===== config.mk =====
export PLATFORM = asap7
export DESIGN_NAME = ws2812b_tx
export DESIGN_NICKNAME = d
export VERILOG_FILES = /design/src/rtl/ws2812b_tx.sv
export SDC_FILE = /design/constraint.sdc
export NUM_CORES = 1
export LEC_CHECK = 0
export ABC_AREA = 0
export BUFFER_PORTS_ARGS = -buffer_cell BUFx2_ASAP7_75t_R
export CAP_MARGIN = 5
export CORE_MARGIN = 2.5
export CORE_UTILIZATION = 50
export CORNER = BC
export DETAILED_ROUTE_END_ITERATION = 6
export GPL_ROUTABILITY_DRIVEN = 1
export MAX_ROUTING_LAYER = M5
export PLACE_DENSITY = 0.68
export SLEW_MARGIN = 20
export SYNTH_ARGS = -nofsm -noshare
export SYNTH_HDL_FRONTEND = slang
export SYNTH_SLANG_ARGS = --single-unit

===== constraint.sdc =====
# times in ps, capacitances in fF
create_clock -name clk_12mhz -period 460 [get_ports clk_12mhz]
set_input_delay 92 -clock clk_12mhz [delete_from_list [all_inputs] [get_ports clk_12mhz]]
set_output_delay 92 -clock clk_12mhz [all_outputs]
set_load 1 [all_outputs]

===== src/rtl/ws2812b_tx.sv =====
// WS2812B single-wire serializer: 24-bit GRB words over valid/ready, MSB first,
// with automatic latch (reset) low period inserted whenever the stream starves.
module ws2812b_tx #(
  parameter int T_BIT   = 15,
  parameter int T0H     = 5,
  parameter int T1H     = 10,
  parameter int T_RESET = 960
) (
  input  logic        clk_12mhz,
  input  logic        resetn,
  input  logic [23:0] pixel_data,
  input  logic        pixel_valid,
  output logic        pixel_ready,
  output logic        dout,
  output logic        busy,
  output logic        latch_done
);

  if (!(T0H > 0 && T0H < T1H && T1H < T_BIT)) begin : g_bad_timing
    $error("ws2812b_tx: require 0 < T0H < T1H < T_BIT");
  end
  if (T_RESET < 1 || T_RESET > 65535) begin : g_bad_reset
    $error("ws2812b_tx: T_RESET must be in 1..65535");
  end

  localparam int CW = (T_BIT > 1) ? $clog2(T_BIT) : 1;
  localparam logic [CW-1:0] CYC_LAST = CW'(T_BIT - 1);
  localparam logic [CW-1:0] T0H_C    = CW'(T0H);
  localparam logic [CW-1:0] T1H_C    = CW'(T1H);
  localparam logic [15:0]   LAT_LAST = 16'(T_RESET - 1);

  typedef enum logic [1:0] {IDLE, SEND, LATCH} state_t;

  state_t        state, state_nx;
  logic [CW-1:0] cyc, cyc_nx;
  logic [4:0]    bit_idx, bit_idx_nx;
  logic [23:0]   shreg, shreg_nx;
  logic [15:0]   lcnt, lcnt_nx;
  logic          done_nx;
  logic          dout_nx;
  logic          accept;

  // Ready only in IDLE or on the very last cycle of bit 0, so a waiting word
  // slots in with no gap between pixels.
  assign pixel_ready = (state == IDLE) ||
                       (state == SEND && bit_idx == 5'd0 && cyc == CYC_LAST);
  assign accept      = pixel_valid && pixel_ready;

  always_comb begin
    state_nx   = state;
    cyc_nx     = cyc;
    bit_idx_nx = bit_idx;
    shreg_nx   = shreg;
    lcnt_nx    = lcnt;
    done_nx    = 1'b0;
    case (state)
      IDLE: begin
        if (accept) begin
          state_nx   = SEND;
          shreg_nx   = pixel_data;
          bit_idx_nx = 5'd23;
          cyc_nx     = '0;
        end
      end
      SEND: begin
        if (cyc == CYC_LAST) begin
          cyc_nx = '0;
          if (bit_idx != 5'd0) begin
            bit_idx_nx = bit_idx - 5'd1;
            shreg_nx   = {shreg[22:0], 1'b0};
          end else if (accept) begin
            shreg_nx   = pixel_data;
            bit_idx_nx = 5'd23;
          end else begin
            state_nx = LATCH;
            lcnt_nx  = '0;
          end
        end else begin
          cyc_nx = cyc + 1'b1;
        end
      end
      LATCH: begin
        if (lcnt == LAT_LAST) begin
          state_nx = IDLE;
          done_nx  = 1'b1;
        end else begin
          lcnt_nx = lcnt + 16'd1;
        end
      end
      default: state_nx = IDLE;
    endcase
    // dout is registered from the next state so it rises on the accept edge.
    dout_nx = (state_nx == SEND) && (cyc_nx < (shreg_nx[23] ? T1H_C : T0H_C));
  end

  always_ff @(posedge clk_12mhz or negedge resetn) begin
    if (!resetn) begin
      state      <= IDLE;
      cyc        <= '0;
      bit_idx    <= '0;
      shreg      <= '0;
      lcnt       <= '0;
      dout       <= 1'b0;
      busy       <= 1'b0;
      latch_done <= 1'b0;
    end else begin
      state      <= state_nx;
      cyc        <= cyc_nx;
      bit_idx    <= bit_idx_nx;
      shreg      <= shreg_nx;
      lcnt       <= lcnt_nx;
      dout       <= dout_nx;
      busy       <= (state_nx != IDLE);
      latch_done <= done_nx;
    end
  end

endmodule


===== asap7_excerpts/config.mk =====
# Excerpt of asap7/config.mk
# A value set with ?= is a default, which the design's own settings replace.
export DONT_USE_CELLS          = *x1p*_ASAP7* *xp*_ASAP7*
export DONT_USE_CELLS          += SDF* ICG*
export IO_PLACER_H             ?= M4
export IO_PLACER_V             ?= M5
export PLACE_DENSITY ?= 0.60
export MIN_ROUTING_LAYER       ?= M2
export MIN_CLK_ROUTING_LAYER   ?= M4
export MAX_ROUTING_LAYER       ?= M7

===== asap7_excerpts/tech.lef =====
# Excerpt of asap7/lef/asap7_tech_1x_201209.lef
LAYER M1
  TYPE ROUTING ;
  DIRECTION VERTICAL ;
  PITCH 0.036 ;
  WIDTH 0.018 ;
END M1
LAYER M2
  TYPE ROUTING ;
  DIRECTION HORIZONTAL ;
  WIDTH 0.018 ;
  PITCH 0.045 0.036 ;
END M2
LAYER M3
  TYPE ROUTING ;
  DIRECTION VERTICAL ;
  PITCH 0.036 ;
  WIDTH 0.018 ;
END M3
LAYER M4
  TYPE ROUTING ;
  DIRECTION HORIZONTAL ;
  PITCH 0.048 ;
  WIDTH 0.024 ;
END M4
LAYER M5
  TYPE ROUTING ;
  DIRECTION VERTICAL ;
  PITCH 0.048 ;
  WIDTH 0.024 ;
END M5
LAYER M6
  TYPE ROUTING ;
  DIRECTION HORIZONTAL ;
  PITCH 0.064 ;
  WIDTH 0.032 ;
END M6
LAYER M7
  TYPE ROUTING ;
  DIRECTION VERTICAL ;
  PITCH 0.064 ;
  WIDTH 0.032 ;
  TYPE ROUTING ;
  DIRECTION VERTICAL ;
END M7
# Excerpt of asap7/lef/asap7sc7p5t_28_R_1x_220121a.lef
SITE asap7sc7p5t
  CLASS CORE ;
  SIZE 0.054 BY 0.270 ;
END asap7sc7p5t

===== asap7_excerpts/setRC.tcl =====
# Excerpt of asap7/setRC.tcl
# Resistance in kohm and capacitance in fF, per um of wire. Final timing uses extracted values instead.
set_layer_rc -layer M2 -resistance 4.62311E-02 -capacitance 1.84542E-01
set_layer_rc -layer M3 -resistance 3.63251E-02 -capacitance 1.53955E-01
set_layer_rc -layer M4 -resistance 2.03083E-02 -capacitance 1.89434E-01
set_layer_rc -layer M5 -resistance 1.93005E-02 -capacitance 1.71593E-01
set_layer_rc -layer M6 -resistance 1.18619E-02 -capacitance 1.76146E-01
set_layer_rc -layer M7 -resistance 1.25311E-02 -capacitance 1.47030E-01
set_wire_rc -signal -resistance 3.23151E-02 -capacitance 1.73323E-01
set_wire_rc -clock -resistance 5.13971E-02 -capacitance 1.44549E-01

===== asap7_excerpts/cells.lib =====
/* An excerpt, not the whole library; the values are those that the flow read. Cells: for some kinds
   of gate, the type with the most total area after synthesis. It also covers part of the worst
   setup path after synthesis. Some of that path's arcs have their delay table, in full. All files
   have the units and conditions of the first. Everything else is left out. */
/* asap7/lib/NLDM/asap7sc7p5t_AO_RVT_FF_nldm_211120.lib.gz */
library (asap7sc7p5t_AO_RVT_FF_nldm_211120) {
  delay_model : table_lookup;
  capacitive_load_unit (1,ff);
  leakage_power_unit : "1pW";
  time_unit : "1ps";
  voltage_unit : "1V";
  nom_temperature : 0;
  nom_voltage : 0.77;
  operating_conditions (PVT_0P77V_0C) {
    process : 1;
    temperature : 0;
    voltage : 0.77;
  }
  cell (AO21x1_ASAP7_75t_R) {
    area : 0.08748;
    leakage_power () {
      value : 82.0151;
    }
    pin (Y) {
      direction : output;
      function : "(A1 * A2) + (B)";
      max_capacitance : 46.08;
    }
    pin (A1) {
      direction : input;
      capacitance : 0.620008;
    }
    pin (A2) {
      direction : input;
      capacitance : 0.634173;
    }
    pin (B) {
      direction : input;
      capacitance : 0.634463;
    }
  }
}
/* asap7/lib/NLDM/asap7sc7p5t_INVBUF_RVT_FF_nldm_220122.lib.gz */
library (asap7sc7p5t_INVBUF_RVT_FF_nldm_211120) {
  lu_table_template (delay_template_7x7_x1) {
    variable_1 : input_net_transition;
    variable_2 : total_output_net_capacitance;
  }
  cell (INVx1_ASAP7_75t_R) {
    area : 0.04374;
    leakage_power () {
      value : 32.6162;
    }
    pin (Y) {
      direction : output;
      function : "!A";
      max_capacitance : 46.08;
      timing () {
        related_pin : "A";
        timing_sense : negative_unate;
        timing_type : combinational;
        cell_rise (delay_template_7x7_x1) {
          index_1 ("5, 10, 20, 40, 80, 160, 320");
          index_2 ("0.72, 1.44, 2.88, 5.76, 11.52, 23.04, 46.08");
          values ( \
            "5.14806, 7.10554, 10.9386, 18.4988, 33.611, 63.8098, 124.057", \
            "6.61307, 8.77241, 12.5882, 20.1878, 35.2695, 65.3812, 125.717", \
            "8.68634, 11.5546, 16.0743, 23.6779, 38.7117, 68.7532, 129.057", \
            "11.5826, 15.3862, 21.4407, 30.6086, 45.8807, 76.0423, 136.01", \
            "15.5679, 20.7902, 28.861, 41.2033, 59.6935, 89.9615, 149.886", \
            "21.3729, 28.3053, 39.0587, 55.8996, 80.5968, 117.616, 178.899", \
            "30.1036, 39.2435, 53.6985, 75.924, 109.691, 159.007, 233.942" \
          );
        }
      }
    }
    pin (A) {
      direction : input;
      capacitance : 0.683716;
    }
  }
}
/* asap7/lib/NLDM/asap7sc7p5t_OA_RVT_FF_nldm_211120.lib.gz */
library (asap7sc7p5t_OA_RVT_FF_nldm_211120) {
  lu_table_template (delay_template_7x7_x1) {
    variable_1 : input_net_transition;
    variable_2 : total_output_net_capacitance;
  }
  cell (OA21x2_ASAP7_75t_R) {
    area : 0.10206;
    leakage_power () {
      value : 118.393;
    }
    pin (Y) {
      direction : output;
      function : "(A1 * B) + (A2 * B)";
      max_capacitance : 92.16;
      timing () {
        related_pin : "A2";
        timing_sense : positive_unate;
        timing_type : combinational;
        cell_rise (delay_template_7x7_x1) {
          index_1 ("5, 10, 20, 40, 80, 160, 320");
          index_2 ("1.44, 2.88, 5.76, 11.52, 23.04, 46.08, 92.16");
          values ( \
            "15.2143, 17.7537, 22.1247, 30.0631, 45.4002, 75.8248, 136.576", \
            "16.5926, 19.1316, 23.4977, 31.4478, 46.7988, 77.2226, 137.975", \
            "19.3188, 21.8512, 26.2193, 34.1652, 49.5141, 79.9477, 140.704", \
            "23.0486, 25.6471, 30.0836, 38.1596, 53.4996, 83.9296, 144.691", \
            "27.9889, 30.6304, 35.08, 43.1209, 58.5988, 89.0958, 149.844", \
            "34.1235, 36.9987, 41.5767, 49.6588, 64.9275, 95.4723, 156.282", \
            "41.4966, 44.7201, 49.645, 57.9895, 73.3779, 103.632, 164.604" \
          );
        }
      }
    }
    pin (A1) {
      direction : input;
      capacitance : 0.618357;
    }
    pin (A2) {
      direction : input;
      capacitance : 0.64849;
    }
    pin (B) {
      direction : input;
      capacitance : 0.636321;
    }
  }
}
/* asap7/lib/NLDM/asap7sc7p5t_SIMPLE_RVT_FF_nldm_211120.lib.gz */
library (asap7sc7p5t_SIMPLE_RVT_FF_nldm_250407) {
  lu_table_template (delay_template_7x7) {
    variable_1 : input_net_transition;
    variable_2 : total_output_net_capacitance;
  }
  cell (AND3x1_ASAP7_75t_R) {
    area : 0.08748;
    cell_leakage_power : 64.4823;
    leakage_power () {
      value : 64.4823;
    }
    pin (Y) {
      direction : output;
      function : "(A * B * C)";
      max_capacitance : 46.08;
    }
    pin (A) {
      direction : input;
      capacitance : 0.653322;
    }
    pin (B) {
      direction : input;
      capacitance : 0.612447;
    }
    pin (C) {
      direction : input;
      capacitance : 0.645417;
    }
  }
  cell (AND5x2_ASAP7_75t_R) {
    area : 0.2916;
    pin (Y) {
      direction : output;
      function : "(A * B * C * D * E)";
      max_capacitance : 368.64;
      timing () {
        related_pin : "B";
        timing_sense : positive_unate;
        timing_type : combinational;
        cell_rise (delay_template_7x7) {
          index_1 ("5, 10, 20, 40, 80, 160, 320");
          index_2 ("5.76, 11.52, 23.04, 46.08, 92.16, 184.32, 368.64");
          values ( \
            "32.2333, 41.32, 57.4877, 88.2126, 149.026, 270.482, 513.311", \
            "33.3276, 42.3932, 58.593, 89.3052, 150.127, 271.615, 514.416", \
            "35.407, 44.4743, 60.6563, 91.4026, 152.222, 273.678, 516.51", \
            "39.056, 48.2331, 64.4644, 95.2139, 156.03, 277.512, 520.322", \
            "43.8366, 53.1289, 69.6511, 100.612, 161.462, 282.93, 525.789", \
            "50.2132, 59.4996, 75.936, 107.131, 168.365, 289.829, 532.708", \
            "58.2164, 67.8402, 84.3762, 115.494, 176.588, 298.61, 541.502" \
          );
        }
      }
    }
    pin (A) {
      direction : input;
      capacitance : 1.08663;
    }
    pin (B) {
      direction : input;
      capacitance : 1.0386;
    }
    pin (C) {
      direction : input;
      capacitance : 1.07039;
    }
    pin (D) {
      direction : input;
      capacitance : 1.03709;
    }
    pin (E) {
      direction : input;
      capacitance : 1.02537;
    }
  }
}
/* asap7/lib/NLDM/asap7sc7p5t_SEQ_RVT_FF_nldm_220123.lib */
library (asap7sc7p5t_SEQ_RVT_FF_nldm_220123) {
  cell (DFFASRHQNx1_ASAP7_75t_R) {
    area : 0.37908;
    leakage_power () {
      value : 190.671;
    }
    pin (QN) {
      direction : output;
      function : "IQN";
      max_capacitance : 46.08;
    }
    pin (CLK) {
      direction : input;
      capacitance : 0.503152;
    }
    pin (D) {
      direction : input;
      capacitance : 0.623429;
    }
    pin (RESETN) {
      direction : input;
      capacitance : 0.802909;
    }
    pin (SETN) {
      direction : input;
      capacitance : 1.16446;
    }
    ff (IQN,IQNN) {
      clear : "!SETN";
      clocked_on : "CLK";
      next_state : "!D";
      preset : "!RESETN";
    }
  }
}

======== The excerpt's cells in the synthesized netlist ========
cells by type
  cell              count  total area (µm²)
  DFFASRHQNx1       54     20.470
  AO21x1            33     2.887
  INVx1             48     2.100
  AND3x1            15     1.312
  OA21x2            11     1.123
  AND5x2            2      0.583
  other types (26)  126    13.341
  total             289    41.815

======== Worst setup path after synthesis, arc by arc ========
OpenSTA, ideal clock, no wires.
launch
  path type ............................... input port to flip-flop
  arrival at the input port ............... 92.0 ps
arcs
  cell     timing arc  edges         slew at the input (ps)  load capacitance (fF)  cell delay (ps)  arrival at the output (ps)
  BUFx2    A to Y      fall to fall  0.0                     5.77                   17.8             109.8
  INVx1    A to Y      fall to rise  17.3                    2.31                   13.4             123.2
  AND5x2   B to Y      rise to rise  17.8                    6.15                   35.6             158.8
  OA21x2   A2 to Y     rise to rise  26.0                    1.85                   21.2             180.0
  BUFx6f   A to Y      rise to rise  10.2                    8.40                   15.8             195.8
  XNOR2x2  B to Y      rise to rise  11.8                    0.58                   20.9             216.7
  AND2x2   B to Y      rise to rise  6.8                     0.62                   13.7             230.3
at the end point
  data arrival time ....................... 230.3 ps
  required time ........................... 445.4 ps
  setup slack ............................. 215.1 ps

==> flow_metrics.env <==
export IMPL_outcome="finished clean"
export IMPL_cts_buffers=5
export IMPL_place_congestion=0.589
export IMPL_cp_top_family="simple AND/OR/NAND/NOR gates"
export IMPL_synth_flop_cell="DFFASRHQNx1"
export IMPL_leakage_nw=22.0
export IMPL_ys_ff_latch=54
export IMPL_synth_area_per_cell_sq_um=0.145
export IMPL_fin_nets=390
export IMPL_place_inst=422
export IMPL_postCtsHoldBufs=0
export IMPL_htree_levels=2
export IMPL_total_power_mw=0.522
export IMPL_drive_gt1_share_pct=22.8
export IMPL_drtIter0Drc=95
export IMPL_cp_end_kind="output port"
export IMPL_synthMostInstantiatedCell="DFFASRHQNx1"
export IMPL_layout_cells_non_filler=430
export IMPL_num_fill_cells=462
export IMPL_final_max_slew_viol_count=0
export IMPL_fmaxAchievable_ghz=3.07
export IMPL_worst_hold_path_type="reg2reg"
export IMPL_cp_cell_sequence="AND5x2 -> AND4x1 -> OA21x2 -> BUFx2"
export IMPL_synth_area_sq_um=41.8
export IMPL_slew_headroom_pct=40.2
export IMPL_die_y_um=14.1
export IMPL_synth_top_area_share_pct=49.0
export IMPL_hold_path_depth=1
export IMPL_ctsResizeCount=0
export IMPL_core_area_sq_um=80.8
export IMPL_wl_per_cell_um=1.80
export IMPL_reg2reg_slack_ps=185
export IMPL_crit_path_max_fanout=23
export IMPL_vdd_drop_max_v=0.00238
export IMPL_rows=33
export IMPL_min_period_ps=326
export IMPL_die_area_sq_um=200
export IMPL_fin_crit_sh_pct=70.8
export IMPL_tightestPinTransition_ps=191
export IMPL_cts_setup_buffers=0
export IMPL_reg2reg_from="cyc[1]"
export IMPL_ys_seq_area_share_pct=49.0
export IMPL_yosys_warnings=1
export IMPL_track_usage_pct=6.13
export IMPL_grt_max_degree=55
export IMPL_rsz0062_at_grt="no"
export IMPL_vias=2852
export IMPL_drv_cap=0
export IMPL_critPathMaxStageDelay_ps=60
export IMPL_first_pass_iters=4
export IMPL_area_delta_synth_final_pct=13.8
export IMPL_die_w_um=14.1
export IMPL_cp_slowest_cell="DFFASRHQNx1"
export IMPL_clkTransAtPathRegs_ps=37
export IMPL_startpoint="bit_idx[1]"
export IMPL_whs_ps=40.3
export IMPL_crit_type="reg2out"
export IMPL_netlist_top_cells_count="DFFASRHQNx1 (54), INVx1 (48), AO21x1 (33)"
export IMPL_clock_latency_ps=45
export IMPL_clockBufferDepth=2
export IMPL_reg2reg_to="bit_idx[1]"
export IMPL_grt_overflow=0
export IMPL_async_reset_ff_share_pct=100
export IMPL_ant_nets=0
export IMPL_design_area_sq_um=47.6
export IMPL_synth_cells=289
export IMPL_finClkSkew_ps=5.32
export IMPL_ys_types=32
export IMPL_finalSetupTns_ps=0
export IMPL_ff2ff_path_depth=7
export IMPL_cts_root_buf="BUFx2"
export IMPL_cp_arrival_ps=234
export IMPL_required_ps=368
export IMPL_min_to="bit_idx[4]"
export IMPL_io_pins=31
export IMPL_synth_top_cell_by_area="DFFASRHQNx1"
export IMPL_dp_final_hpwl_um=553
export IMPL_synthTopCellsByArea="DFFASRHQNx1 (49%), AO21x1 (6.9%), AO32x1 (5.9%)"
export IMPL_numPortBuffers=30
export IMPL_p_per_area_nw_per_um2=11000
export IMPL_crit_buf_inv=1
export IMPL_initial_core_util_pct=51.7
export IMPL_placed_cell_area_sq_um=47.0
export IMPL_antenna_cells=0
export IMPL_critPathLaunchType="flip-flop"
export IMPL_grt_first_pass_wirelength_um=1260
export IMPL_viasPerCell=6.63
export IMPL_wl_um=772
export IMPL_cts_tree="done"
export IMPL_min_delay_start="bit_idx[4]"
export IMPL_clock_sink_count=54
export IMPL_route_detailed_drc=0
export IMPL_hold_violations=0
export IMPL_setup_violations_final=0
export IMPL_grt_pass1_vias=2680
how the worst max path moves through the flow:
stage | slack, ps | cells past startpoint | endpoint
CTS | 134 | 4 | pixel_ready
detailed placement | 175 | 6 | lcnt[14]
finish | 134 | 4 | pixel_ready
global route | 123 | 4 | pixel_ready
floorplan | 215 | 7 | lcnt[7]
global placement | 177 | 6 | lcnt[14]
flip-flops by register name (all words and copies together) (netlist names):
register    cells
shreg          24
bit_idx         5
state           2
lcnt           16
latch_done      1
cyc             4
busy            1
dout            1
per-layer routing:
metal / GRT usage, % / vias to the layer above / wire length (um)
M1: - / 1096 / -
M2: 11.7 / 1583 / 319
M3: 8.56 / 152 / 360
M4: 1.24 / 21 / 61
M5: 1.51 / 0 / 30
M6: - / 0 / 0
M7: - / - / 0
through the flow:
step           setup WS [ps]  util, %
5_1_grt                  123     58.9
6_report                 134     58.9
3_3_place_gp             177     58.1
2_1_floorplan            215        -
3_5_place_dp             175     58.1
4_1_cts                  134     58.9
kinds of logic (layout without fill, tap and decap cells):
family / after synthesis / count (layout) / share of synthesized area [%]
and+or+nand+nor: 78 / 78 / 18.7
AOI/OAI and AO/OA: 85 / 85 / 21.7
DFF: 54 / 54 / 49.0
xor gates and xnor gates: 6 / 6 / 2.30
other: 1 / 54 / 0.105
buffers and inverters: 65 / 87 / 8.26
power by group:
part	total, mW	internal, mW	switching [mW]
clock network	0.0794	0.0195	0.0599
registers	0.253	0.219	0.0338
logic	0.189	0.0948	0.0946
cells in the final DEF, fill, tap and decap left out:
cell,count
OAI22x1,1
BUFx2,35
OR4x1,3
INVx1,48
NOR3x1,5
OR5x1,1
AND5x1,1
XNOR2x2,5
OA211x2,6
AND2x2,14
NOR2x1,9
NAND2x1,9
AOI21x1,5
AND5x2,2
NOR2x2,1
INVx3,1
AO32x1,21
TIEHIx1,54
INVx4,2
OA21x2,11
XOR2x2,1
OR2x2,2
DFFASRHQNx1,54
AO21x1,33
AO221x1,2
OAI21x1,3
AO222x2,1
AND3x1,15
AO22x1,1
BUFx3,1
OR3x1,11
OA31x2,1
AND4x1,5
cell type report:
class                   instances  area, sq um  area share (%)
tie cells                      54         2.36            4.96
well taps                      66         1.92            4.04
clock inverters                 3        0.248           0.521
inverters                      48         2.10            4.41
repair buffers                 31         2.27            4.78
flip-flops and latches         54         20.5            43.0
multi-input cells             169         17.8            37.5
clock buffers                   5        0.365           0.766
Power figures use the tool's default switching activity.
